`config.mk`:
```
export PLATFORM = asap7
export DESIGN_NAME = control_fsm_flat
export DESIGN_NICKNAME = d
export VERILOG_FILES = /design/src/rtl/control_fsm_pkg.sv /design/src/rtl/control_fsm_if.sv /design/src/rtl/control_fsm_out_decode.sv /design/src/rtl/control_fsm.sv /design/src/flat_wrapper.sv
export SDC_FILE = /design/constraint.sdc
export NUM_CORES = 1
export LEC_CHECK = 0
export BUFFER_PORTS_ARGS = -buffer_cell BUFx4_ASAP7_75t_R
export CAP_MARGIN = 20
export CORE_UTILIZATION = 50
export CORNER = BC
export DETAILED_ROUTE_END_ITERATION = 10
export PLACE_DENSITY = 0.82
export SLEW_MARGIN = 15
export SYNTH_ARGS = -nofsm -noshare
export SYNTH_HDL_FRONTEND = slang
export SYNTH_HIERARCHICAL = 1
export SYNTH_MINIMUM_KEEP_SIZE = 0
export SYNTH_SLANG_ARGS = --single-unit
```
`constraint.sdc`:
```
# times in ps, capacitances in fF
create_clock -name clk -period 315 [get_ports clk]
set_input_delay 15.75 -clock clk [delete_from_list [all_inputs] [get_ports clk]]
set_output_delay 15.75 -clock clk [all_outputs]
set_load 0.5 [all_outputs]
```
`src/rtl/control_fsm_pkg.sv`:
```
// Shared types for the multicycle control FSM: state enum, opcodes, mux/ALU encodings
// and the packed control word produced by the output decoder.
package control_fsm_pkg;

  typedef enum logic [3:0] {
    S_FETCH    = 4'd0,
    S_DECODE   = 4'd1,
    S_MEMADR   = 4'd2,
    S_MEMREAD  = 4'd3,
    S_MEMWB    = 4'd4,
    S_MEMWRITE = 4'd5,
    S_EXECR    = 4'd6,
    S_EXECI    = 4'd7,
    S_ALUWB    = 4'd8,
    S_BRANCH   = 4'd9,
    S_JAL      = 4'd10
  } state_e;

  localparam logic [6:0] OP_LOAD   = 7'b0000011;
  localparam logic [6:0] OP_STORE  = 7'b0100011;
  localparam logic [6:0] OP_RTYPE  = 7'b0110011;
  localparam logic [6:0] OP_ITYPE  = 7'b0010011;
  localparam logic [6:0] OP_BRANCH = 7'b1100011;
  localparam logic [6:0] OP_JAL    = 7'b1101111;

  localparam logic [2:0] F3_BEQ = 3'b000;
  localparam logic [2:0] F3_BNE = 3'b001;

  localparam logic [1:0] SRCA_PC    = 2'b00;
  localparam logic [1:0] SRCA_OLDPC = 2'b01;
  localparam logic [1:0] SRCA_REG   = 2'b10;

  localparam logic [1:0] SRCB_REG  = 2'b00;
  localparam logic [1:0] SRCB_IMM  = 2'b01;
  localparam logic [1:0] SRCB_FOUR = 2'b10;

  localparam logic [1:0] ALUOP_ADD   = 2'b00;
  localparam logic [1:0] ALUOP_SUB   = 2'b01;
  localparam logic [1:0] ALUOP_FUNCT = 2'b10;

  localparam logic [1:0] RES_ALUOUT = 2'b00;
  localparam logic [1:0] RES_MEM    = 2'b01;
  localparam logic [1:0] RES_ALU    = 2'b10;

  typedef struct packed {
    logic       pc_write;
    logic       branch;
    logic       xor_zero;
    logic       iord;
    logic       mem_write;
    logic       ir_write;
    logic       reg_write;
    logic [1:0] alu_src_a;
    logic [1:0] alu_src_b;
    logic [1:0] alu_op;
    logic [1:0] result_src;
    logic       illegal;
  } ctrl_t;

  function automatic logic op_supported(input logic [6:0] op);
    return (op == OP_LOAD) || (op == OP_STORE) || (op == OP_RTYPE) ||
           (op == OP_ITYPE) || (op == OP_BRANCH) || (op == OP_JAL);
  endfunction

endpackage

```
`src/rtl/control_fsm_if.sv`:
```
// Instruction fields in, datapath control strobes/selects out. mem_ready only exists
// when MEM_WAIT_EN is defined.
interface control_fsm_if;
  logic [6:0] opcode;
  logic [2:0] funct3;
`ifdef MEM_WAIT_EN
  logic       mem_ready;
`endif
  logic       PCWrite;
  logic       Branch;
  logic       XorZero;
  logic       IorD;
  logic       MemWrite;
  logic       IRWrite;
  logic       RegWrite;
  logic [1:0] ALUSrcA;
  logic [1:0] ALUSrcB;
  logic [1:0] ALUOp;
  logic [1:0] ResultSrc;
  logic       illegal_instr;

`ifdef MEM_WAIT_EN
  modport master (output opcode, funct3, mem_ready,
                  input PCWrite, Branch, XorZero, IorD, MemWrite, IRWrite, RegWrite,
                  ALUSrcA, ALUSrcB, ALUOp, ResultSrc, illegal_instr);
  modport slave  (input opcode, funct3, mem_ready,
                  output PCWrite, Branch, XorZero, IorD, MemWrite, IRWrite, RegWrite,
                  ALUSrcA, ALUSrcB, ALUOp, ResultSrc, illegal_instr);
`else
  modport master (output opcode, funct3,
                  input PCWrite, Branch, XorZero, IorD, MemWrite, IRWrite, RegWrite,
                  ALUSrcA, ALUSrcB, ALUOp, ResultSrc, illegal_instr);
  modport slave  (input opcode, funct3,
                  output PCWrite, Branch, XorZero, IorD, MemWrite, IRWrite, RegWrite,
                  ALUSrcA, ALUSrcB, ALUOp, ResultSrc, illegal_instr);
`endif
endinterface

```
`src/rtl/control_fsm_out_decode.sv`:
```
// Combinational state -> control word decode. Only DECODE/BRANCH look at the
// instruction fields; mem_rdy gates the memory-side strobes.
module control_out_decode
  import control_fsm_pkg::*;
(
  input  state_e     state,
  input  logic [6:0] opcode,
  input  logic [2:0] funct3,
  input  logic       mem_rdy,
  output ctrl_t      ctrl
);

  always_comb begin
    ctrl = '0;
    case (state)
      S_FETCH: begin
        ctrl.alu_src_a  = SRCA_PC;
        ctrl.alu_src_b  = SRCB_FOUR;
        ctrl.alu_op     = ALUOP_ADD;
        ctrl.result_src = RES_ALU;
        ctrl.ir_write   = mem_rdy;
        ctrl.pc_write   = mem_rdy;
      end
      S_DECODE: begin
        ctrl.alu_src_a = SRCA_OLDPC;
        ctrl.alu_src_b = SRCB_IMM;
        ctrl.alu_op    = ALUOP_ADD;
        ctrl.illegal   = !op_supported(opcode);
      end
      S_MEMADR: begin
        ctrl.alu_src_a = SRCA_REG;
        ctrl.alu_src_b = SRCB_IMM;
        ctrl.alu_op    = ALUOP_ADD;
      end
      S_MEMREAD: begin
        ctrl.result_src = RES_ALUOUT;
        ctrl.iord       = 1'b1;
      end
      S_MEMWB: begin
        ctrl.result_src = RES_MEM;
        ctrl.reg_write  = 1'b1;
      end
      S_MEMWRITE: begin
        ctrl.result_src = RES_ALUOUT;
        ctrl.iord       = 1'b1;
        ctrl.mem_write  = mem_rdy;
      end
      S_EXECR: begin
        ctrl.alu_src_a = SRCA_REG;
        ctrl.alu_src_b = SRCB_REG;
        ctrl.alu_op    = ALUOP_FUNCT;
      end
      S_EXECI: begin
        ctrl.alu_src_a = SRCA_REG;
        ctrl.alu_src_b = SRCB_IMM;
        ctrl.alu_op    = ALUOP_FUNCT;
      end
      S_ALUWB: begin
        ctrl.result_src = RES_ALUOUT;
        ctrl.reg_write  = 1'b1;
      end
      S_BRANCH: begin
        ctrl.alu_src_a  = SRCA_REG;
        ctrl.alu_src_b  = SRCB_REG;
        ctrl.alu_op     = ALUOP_SUB;
        ctrl.result_src = RES_ALUOUT;
        case (funct3)
          F3_BEQ:  ctrl.branch = 1'b1;
          F3_BNE: begin
            ctrl.branch   = 1'b1;
            ctrl.xor_zero = 1'b1;
          end
          default: ctrl.illegal = 1'b1;
        endcase
      end
      S_JAL: begin
        ctrl.alu_src_a  = SRCA_OLDPC;
        ctrl.alu_src_b  = SRCB_FOUR;
        ctrl.alu_op     = ALUOP_ADD;
        ctrl.result_src = RES_ALUOUT;
        ctrl.pc_write   = 1'b1;
        ctrl.reg_write  = 1'b1;
      end
      default: ctrl = '0;
    endcase
  end

endmodule

```
`src/rtl/control_fsm.sv`:
```
// Multicycle Moore control FSM: state register + next-state logic; outputs come from
// control_out_decode. Define MEM_WAIT_EN to add mem_ready wait states to memory states.
module control_fsm
  import control_fsm_pkg::*;
(
  input  logic          clk,
  input  logic          rst,
  control_fsm_if.slave  bus
);

  state_e state_q, state_d;
  ctrl_t  ctrl, ctrl_o;
  logic   mem_rdy;

`ifdef MEM_WAIT_EN
  assign mem_rdy = bus.mem_ready;
`else
  assign mem_rdy = 1'b1;
`endif

  always_ff @(posedge clk) begin
    if (rst) state_q <= S_FETCH;
    else     state_q <= state_d;
  end

  always_comb begin
    state_d = S_FETCH;
    case (state_q)
      S_FETCH:    state_d = mem_rdy ? S_DECODE : S_FETCH;
      S_DECODE: begin
        case (bus.opcode)
          OP_LOAD, OP_STORE: state_d = S_MEMADR;
          OP_RTYPE:          state_d = S_EXECR;
          OP_ITYPE:          state_d = S_EXECI;
          OP_BRANCH:         state_d = S_BRANCH;
          OP_JAL:            state_d = S_JAL;
          default:           state_d = S_FETCH;
        endcase
      end
      S_MEMADR:   state_d = (bus.opcode == OP_LOAD) ? S_MEMREAD : S_MEMWRITE;
      S_MEMREAD:  state_d = mem_rdy ? S_MEMWB : S_MEMREAD;
      S_MEMWB:    state_d = S_FETCH;
      S_MEMWRITE: state_d = mem_rdy ? S_FETCH : S_MEMWRITE;
      S_EXECR,
      S_EXECI:    state_d = S_ALUWB;
      default:    state_d = S_FETCH;
    endcase
  end

  control_out_decode u_dec (
    .state   (state_q),
    .opcode  (bus.opcode),
    .funct3  (bus.funct3),
    .mem_rdy (mem_rdy),
    .ctrl    (ctrl)
  );

  // Strobes are suppressed for as long as rst is held, so the state sitting in the
  // register during reset can never write anything.
  always_comb begin
    ctrl_o = ctrl;
    if (rst) begin
      ctrl_o.pc_write  = 1'b0;
      ctrl_o.branch    = 1'b0;
      ctrl_o.mem_write = 1'b0;
      ctrl_o.ir_write  = 1'b0;
      ctrl_o.reg_write = 1'b0;
      ctrl_o.illegal   = 1'b0;
    end
  end

  assign bus.PCWrite       = ctrl_o.pc_write;
  assign bus.Branch        = ctrl_o.branch;
  assign bus.XorZero       = ctrl_o.xor_zero;
  assign bus.IorD          = ctrl_o.iord;
  assign bus.MemWrite      = ctrl_o.mem_write;
  assign bus.IRWrite       = ctrl_o.ir_write;
  assign bus.RegWrite      = ctrl_o.reg_write;
  assign bus.ALUSrcA       = ctrl_o.alu_src_a;
  assign bus.ALUSrcB       = ctrl_o.alu_src_b;
  assign bus.ALUOp         = ctrl_o.alu_op;
  assign bus.ResultSrc     = ctrl_o.result_src;
  assign bus.illegal_instr = ctrl_o.illegal;

endmodule

```
`src/flat_wrapper.sv`:
```
// flat-port wrapper written by rule: the top's interface ports become plain ports
module control_fsm_flat import control_fsm_pkg::*;
  (clk, rst, bus_opcode, bus_funct3, bus_PCWrite, bus_Branch, bus_XorZero, bus_IorD, bus_MemWrite, bus_IRWrite, bus_RegWrite, bus_ALUSrcA, bus_ALUSrcB, bus_ALUOp, bus_ResultSrc, bus_illegal_instr);
  control_fsm_if bus_i ();
  input  logic clk;
  input  logic rst;
  input wire logic [$bits(bus_i.opcode)-1:0] bus_opcode;
  input wire logic [$bits(bus_i.funct3)-1:0] bus_funct3;
  output wire logic [$bits(bus_i.PCWrite)-1:0] bus_PCWrite;
  output wire logic [$bits(bus_i.Branch)-1:0] bus_Branch;
  output wire logic [$bits(bus_i.XorZero)-1:0] bus_XorZero;
  output wire logic [$bits(bus_i.IorD)-1:0] bus_IorD;
  output wire logic [$bits(bus_i.MemWrite)-1:0] bus_MemWrite;
  output wire logic [$bits(bus_i.IRWrite)-1:0] bus_IRWrite;
  output wire logic [$bits(bus_i.RegWrite)-1:0] bus_RegWrite;
  output wire logic [$bits(bus_i.ALUSrcA)-1:0] bus_ALUSrcA;
  output wire logic [$bits(bus_i.ALUSrcB)-1:0] bus_ALUSrcB;
  output wire logic [$bits(bus_i.ALUOp)-1:0] bus_ALUOp;
  output wire logic [$bits(bus_i.ResultSrc)-1:0] bus_ResultSrc;
  output wire logic [$bits(bus_i.illegal_instr)-1:0] bus_illegal_instr;
  assign bus_i.opcode = bus_opcode;
  assign bus_i.funct3 = bus_funct3;
  assign bus_PCWrite = bus_i.PCWrite;
  assign bus_Branch = bus_i.Branch;
  assign bus_XorZero = bus_i.XorZero;
  assign bus_IorD = bus_i.IorD;
  assign bus_MemWrite = bus_i.MemWrite;
  assign bus_IRWrite = bus_i.IRWrite;
  assign bus_RegWrite = bus_i.RegWrite;
  assign bus_ALUSrcA = bus_i.ALUSrcA;
  assign bus_ALUSrcB = bus_i.ALUSrcB;
  assign bus_ALUOp = bus_i.ALUOp;
  assign bus_ResultSrc = bus_i.ResultSrc;
  assign bus_illegal_instr = bus_i.illegal_instr;
  control_fsm u_core (.clk(clk), .rst(rst), .bus(bus_i));
endmodule
```
==> flow_metrics.py, run 1 <==
metrics = {
    "die": {
        "core_sq_um": 16.6,
        "fp.dieW_microns": 6.18,
        "rows": 15,
        "die_h_microns": 6.18,
        "initial_core_util": 0.525,
        "floorplan.die_area_sq_um": 38.2,
        "ios": 28,
    },
    "synth": {
        "synthSimpleGateAreaFrac": 0.464,
        "synthArstFlopShare": 0,
        "ys_types": 25,
        "synth_area_leaders": "DFFHQNx1 (13%), AND3x1 (13%), AND2x2 (12%), AND4x1 (7.0%), OA21x2 (7.0%)",
        "synth.most_common_cell": "AND3x1",
        "synthAdderAreaFrac": 0,
        "synth_commonest_cells": "AND3x1 (13), AND2x2 (12), INVx1 (12)",
        "synth_comb_area_leader": "simple AND/OR/NAND/NOR gates",
        "synth_area_sq_um": 8.73,
        "ys_seq_area_frac": 0.134,
        "yosys_warnings": 34,
        "synth_top_area_frac": 0.134,
        "syn_inst": 88,
        "synth_xor_area_frac": 0.0551,
        "ys_ff_latch": 4,
        "avgSynthCellArea_sq_um": 0.0992,
        "synth_area_leader_cell": "DFFHQNx1",
        "synth_compound_area_frac": 0.189,
        "ys.flop_type": "DFFHQNx1",
    },
    "placement": {
        "placed_cells": 143,
        "place_congestion": 0.530,
        "io_buffers": 27,
        "hpwlAfterDp_microns": 151,
    },
    "cts": {
        "clkSinkCount": 4,
        "postCtsSetupBuffers": 0,
        "holdBufCountCts": 0,
        "h-tree-depth": 1,
        "ctsResizeCount": 0,
        "cts_tree": "done",
        "cts.path.max_buffers": 2,
        "cts_inserted_buffers": 3,
        "cts-root-buf": "BUFx2",
        "clk_pin_slew_worst_paths_ps": 7,
        "insertion_delay_ps": 25,
    },
    "status": {
        "status": "finished, final reports clean",
    },
    "detailed_routing": {
        "drtIter0Drc": 18,
        "drc": 0,
        "dr_total_vias": 827,
        "wl_per_cell_microns": 1.20,
        "via_per_inst": 5.66,
        "ant_nets": 0,
        "drt_wl_total_microns": 175,
        "drt_first_pass_iters": 2,
    },
    "timing": {
        "rsz0062_at_grt": "false",
        "fin_crit_sh": 0.692,
        "drv_slew": 0,
        "relSlewSlack": 0.784,
        "tightest_slew_ps": 69.0,
        "setup_viol": 0,
        "finalClockSkew_ps": 0.885,
        "hold_viol_final": 0,
        "fmax_ghz": 4.59,
        "setup_tns_ps": 0,
        "fin_crit_ps": 218,
    },
    "worst_setup_path": {
        "ff2ff_setup_slack_ps": 168,
        "worst_setup_path_start_kind": "register",
        "slowest_delay_ps": 43,
        "cp_data_required_time_ps": 299,
        "worstPathCellList": "INVx1 > INVx2 > AND4x1 > INVx1 > OAI22x1 > AND2x2 > BUFx4",
        "crit_fanout": 12,
        "crit_top_cell": "INVx1",
        "path_class": "register to output port",
        "endpoint_kind": "output port",
        "cp_slowest_cell": "DFFHQNx1",
        "cp.arrival_ps": 202,
    },
    "layout": {
        "drive_gt1_frac": 0.509,
        "largest_reg_flops": 4,
        "fill_cells": 112,
        "final_cells": 146,
        "antennaDiodeCount": 0,
        "area_growth_pct": 39.1,
        "seq_area_sq_um": 1.17,
        "top_regs": "u_core/state_q (4)",
        "largest-register": "u_core/state_q",
        "multi_input_area_sq_um": 6.18,
        "nNetsFinal": 130,
    },
    "global_routing": {
        "grt-ovfl-total": 0,
        "grt_pass1_vias": 798,
        "grt_max_degree": 13,
        "grt_usage": 0.0604,
        "grt_pass1_wl_microns": 301,
    },
    "flow_run": {
        "drv_cap": 0,
    },
    "worst_hold_path": {
        "worstHoldPathType": "primary input to register",
    },
    "power": {
        "ir_worst_vdd_v": 0.00185,
        "clkPwrFrac": 0.291,
        "p_int_uw": 49.8,
        "p_leak_uw": 0.00864,
        "power_density_mw_per_mm2": 5720,
        "pwr-share-comb": 0.414,
        "swShare": 0.284,
        "power.switching_uw": 19.7,
        "p_seq_frac": 0.295,
    },
}
==> per-layer routing <==
layer,vias to the layer above,part of all wire,track usage,wire length (microns)
M2,406,0.30,0.111,53
M7,-,0,0,0
M1,353,-,-,-
M3,57,0.49,0.129,85
M6,0,0,0,0
M5,0,0.040,0.0120,7
M4,11,0.15,0.0422,27
==> worst paths after layout <==
path | startpoint | endpoint | cells after the start
max | u_core/state_q[1] | bus_illegal_instr | 7
min | bus_opcode[4] | u_core/state_q[2] | 2
max reg2reg | u_core/state_q[0] | u_core/state_q[1] | 4
min reg2reg | u_core/state_q[2] | u_core/state_q[2] | 1
==> logic make-up after synthesis <==
kind of cell,Yosys count
other,1
DFF,4
buffers and inverters,20
AOI/OAI and AO/OA,16
xor gates and xnor gates,3
and+or+nand+nor,44
==> layout make-up <==
cell class,instances,share of cell area
well taps,30,0.0720
repair buffers,27,0.227
multi-input cells,63,0.509
clock buffers,3,0.0180
flip-flops and latches,4,0.0960
inverters,16,0.0672
tie cells,3,0.0108
==> worst max-delay path, delay by kind of cell (launching register included) <==
kind / cells / cell delay (ps)
buffers and inverters: 4 / 76
AND/OR/NAND/NOR: 2 / 48
flip-flops: 1 / 43
AO/OA/AOI/OAI: 1 / 9
==> stage by stage <==
stage / instance area [sq um] / total power (uW) / hold WS [ps] / worst slack (ps) / utilization
6_report: 12.1 / 69.5 / 14.8 / 96.9 / 0.731
5_1_grt: 12.1 / 71.8 / 14.4 / 87.3 / 0.731
4_1_cts: 12.1 / 69.5 / 14.8 / 96.2 / 0.731
3_5_place_dp: 11.9 / 49.6 / 41.6 / 124 / 0.718
3_3_place_gp: 11.9 / 49.4 / 41.3 / 128 / 0.718
2_1_floorplan: 8.82 / 37.9 / 20.8 / 153 / -
==> cell usage in the layout, fill, tap and decap left out, types with 2 or more instances in the layout <==
master,Yosys,routed
OA21x2,6,6
DFFHQNx1,4,4
AND3x1,13,13
NOR2x1,6,6
BUFx4,0,27
AND5x1,2,2
INVx1,12,12
AND4x1,6,6
BUFx2,0,3
INVx4,2,2
INVx2,2,2
AO21x1,6,6
TIEHIx1,1,3
AND2x2,12,12
XNOR2x2,2,2
==> power groups by stage <==
stage | clock, uW | combinational (uW) | sequential (uW)
CTS | 20.2 | 28.9 | 20.4
floorplan | 0 | 17.1 | 20.8
finish | 20.2 | 28.8 | 20.5
detailed placement | 0 | 28.8 | 20.8
global placement | 0 | 28.6 | 20.8
global route | 21.4 | 29.9 | 20.4
No activity file was read; power rests on OpenSTA's default activity.
==> run 2: changes to the inputs <==
- CORE_UTILIZATION: 50 -> 48
- PLACE_DENSITY: 0.82 -> 0.79
- clock period: 315 -> 225 ps (I/O delays scaled with it)
==> run 2 against run 1 <==
  * Combinational power up 40%
  * Register-to-register slack got worse by 90 ps
  * Worst hold slack got worse by 4.6 ps
  * Power rose by 40%
  * Largest power group unchanged
==> flow_metrics.py, run 2 (synthesis results as in run 1) <==
metrics = {
    "worst_setup_path": {
        "endpoint_kind": "output port",
        "cp.arrival_ps": 203,
        "ff2ff_path_depth": 4,
        "reg2reg_from": "u_core/state_q[0]",
        "path_class": "register to output port",
        "crit_fanout": 12,
        "worst_setup_path_start_kind": "register",
        "ff2ff_setup_slack_ps": 78,
        "timing.rr.end": "u_core/state_q[1]",
        "cp_data_required_time_ps": 214,
    },
    "detailed_routing": {
        "drt_wl_total_microns": 174,
        "drc": 0,
        "ant_nets": 0,
        "wl_per_cell_microns": 1.19,
        "drt_first_pass_iters": 2,
        "drtIter0Drc": 25,
        "wl_m3_microns": 71,
        "wl_m2_microns": 66,
        "dr_total_vias": 824,
        "routed-wl-m4_microns": 18,
        "via_per_inst": 5.64,
    },
    "layout": {
        "antennaDiodeCount": 0,
        "largest_reg_flops": 4,
        "largest-register": "u_core/state_q",
        "top_regs": "u_core/state_q (4)",
        "area_growth_pct": 39.1,
        "final_area_sq_um": 12.1,
        "nNetsFinal": 130,
        "layout_common_cells": "BUFx4 (27), AND3x1 (13), INVx1 (12), AND2x2 (12)",
        "fin_util": 0.712,
        "final_cells": 146,
        "drive_gt1_frac": 0.509,
        "final_common_cell": "BUFx4",
    },
    "worst_hold_path": {
        "min-delay-start": "bus_opcode[4]",
        "hold_depth": 2,
        "hold_end": "u_core/state_q[2]",
        "worstHoldPathType": "primary input to register",
    },
    "cts": {
        "clk_pin_slew_worst_paths_ps": 7,
        "insertion_delay_ps": 25,
        "postCtsSetupBuffers": 0,
        "cts-root-buf": "BUFx2",
        "h-tree-depth": 1,
        "cts.path.max_buffers": 2,
        "clkSinkCount": 4,
        "cts_tree": "done",
        "cts_inserted_buffers": 3,
        "ctsResizeCount": 0,
        "holdBufCountCts": 0,
    },
    "timing": {
        "relSlewSlack": 0.785,
        "setup_slack_ps": 10.3,
        "fmax_ghz": 4.66,
        "setup_tns_ps": 0,
        "finalClockSkew_ps": 0.760,
        "setup_viol": 0,
        "drv_slew": 0,
        "hold_viol_final": 0,
        "fin_crit_ps": 215,
        "fin_crit_sh": 0.954,
        "rsz0062_at_grt": "false",
        "tightest_slew_ps": 68.7,
    },
    "placement": {
        "io_buffers": 27,
        "place_congestion": 0.486,
        "placed_area_sq_um": 11.9,
        "hpwlAfterDp_microns": 148,
        "pre_cts_slack_ps": 37.8,
        "placed_cells": 143,
    },
    "die": {
        "ios": 28,
        "fp.dieW_microns": 6.27,
        "initial_core_util": 0.512,
        "die_h_microns": 6.27,
        "floorplan.die_area_sq_um": 39.3,
        "core_sq_um": 17.1,
        "rows": 15,
    },
    "global_routing": {
        "grt_pass1_wl_microns": 291,
        "grt_max_degree": 13,
        "grt_usage": 0.0580,
        "grt_pass1_vias": 772,
        "grt-ovfl-total": 0,
    },
    "power": {
        "ir_worst_vdd_v": 0.00127,
        "power_density_mw_per_mm2": 7980,
        "p_leak_uw": 0.00864,
    },
    "flow_run": {
        "drv_cap": 0,
    },
    "status": {
        "status": "finished, final reports clean",
    },
}
run 2: cell counts in the layout (fill, tap and decap cells not counted):
No cell type changed its count.
run 2: cell type report:
class	instances	area [sq um]
Clock buffer	3	0.219
Fill cell	110	4.91
Tap cell	30	0.875
Multi-Input combinational cell	63	6.18
Timing Repair Buffer	27	2.76
Sequential cell	4	1.17
Tie cell	3	0.131
Inverter	16	0.816
run 2: per-layer routing:
metal,part of all wire,vias to the layer above,GRT usage
M6,0,0,0
M7,0,-,0
M5,0.098,0,0.0329
M1,-,353,-
M3,0.41,52,0.106
M2,0.38,401,0.127
M4,0.10,18,0.0195
run 2: power by group:
group / switching, uW / internal (uW)
Combinational: 15.9 / 24.4
Sequential: 0.875 / 27.7
Clock: 10.5 / 17.5
run 2: worst max path at each step:
stage | startpoint | end | cells after the start | slack (ps)
after floorplan | u_core/state_q[1] | bus_illegal_instr | 8 | 67
after global placement | u_core/state_q[1] | bus_illegal_instr | 7 | 41
after detailed placement | u_core/state_q[1] | bus_illegal_instr | 7 | 38
after CTS | u_core/state_q[1] | bus_illegal_instr | 7 | 11
after global routing | u_core/state_q[1] | bus_illegal_instr | 7 | 2
final | u_core/state_q[1] | bus_illegal_instr | 7 | 10
run 2: worst max-delay path, stage by stage (launching register included):
cell	delay, ps
DFFHQNx1	44
INVx1	34
INVx2	17
AND4x1	32
INVx1	10
OAI22x1	9
AND2x2	16
BUFx4	16
run 2: per-stage QoR:
stage                     power, uW  hold slack, ps
final                          97.0            10.2
after global routing           99.6            10.1
after CTS                      97.1            10.3
after detailed placement       69.3            37.0
after global placement         69.3            36.9
after floorplan                53.0            16.3
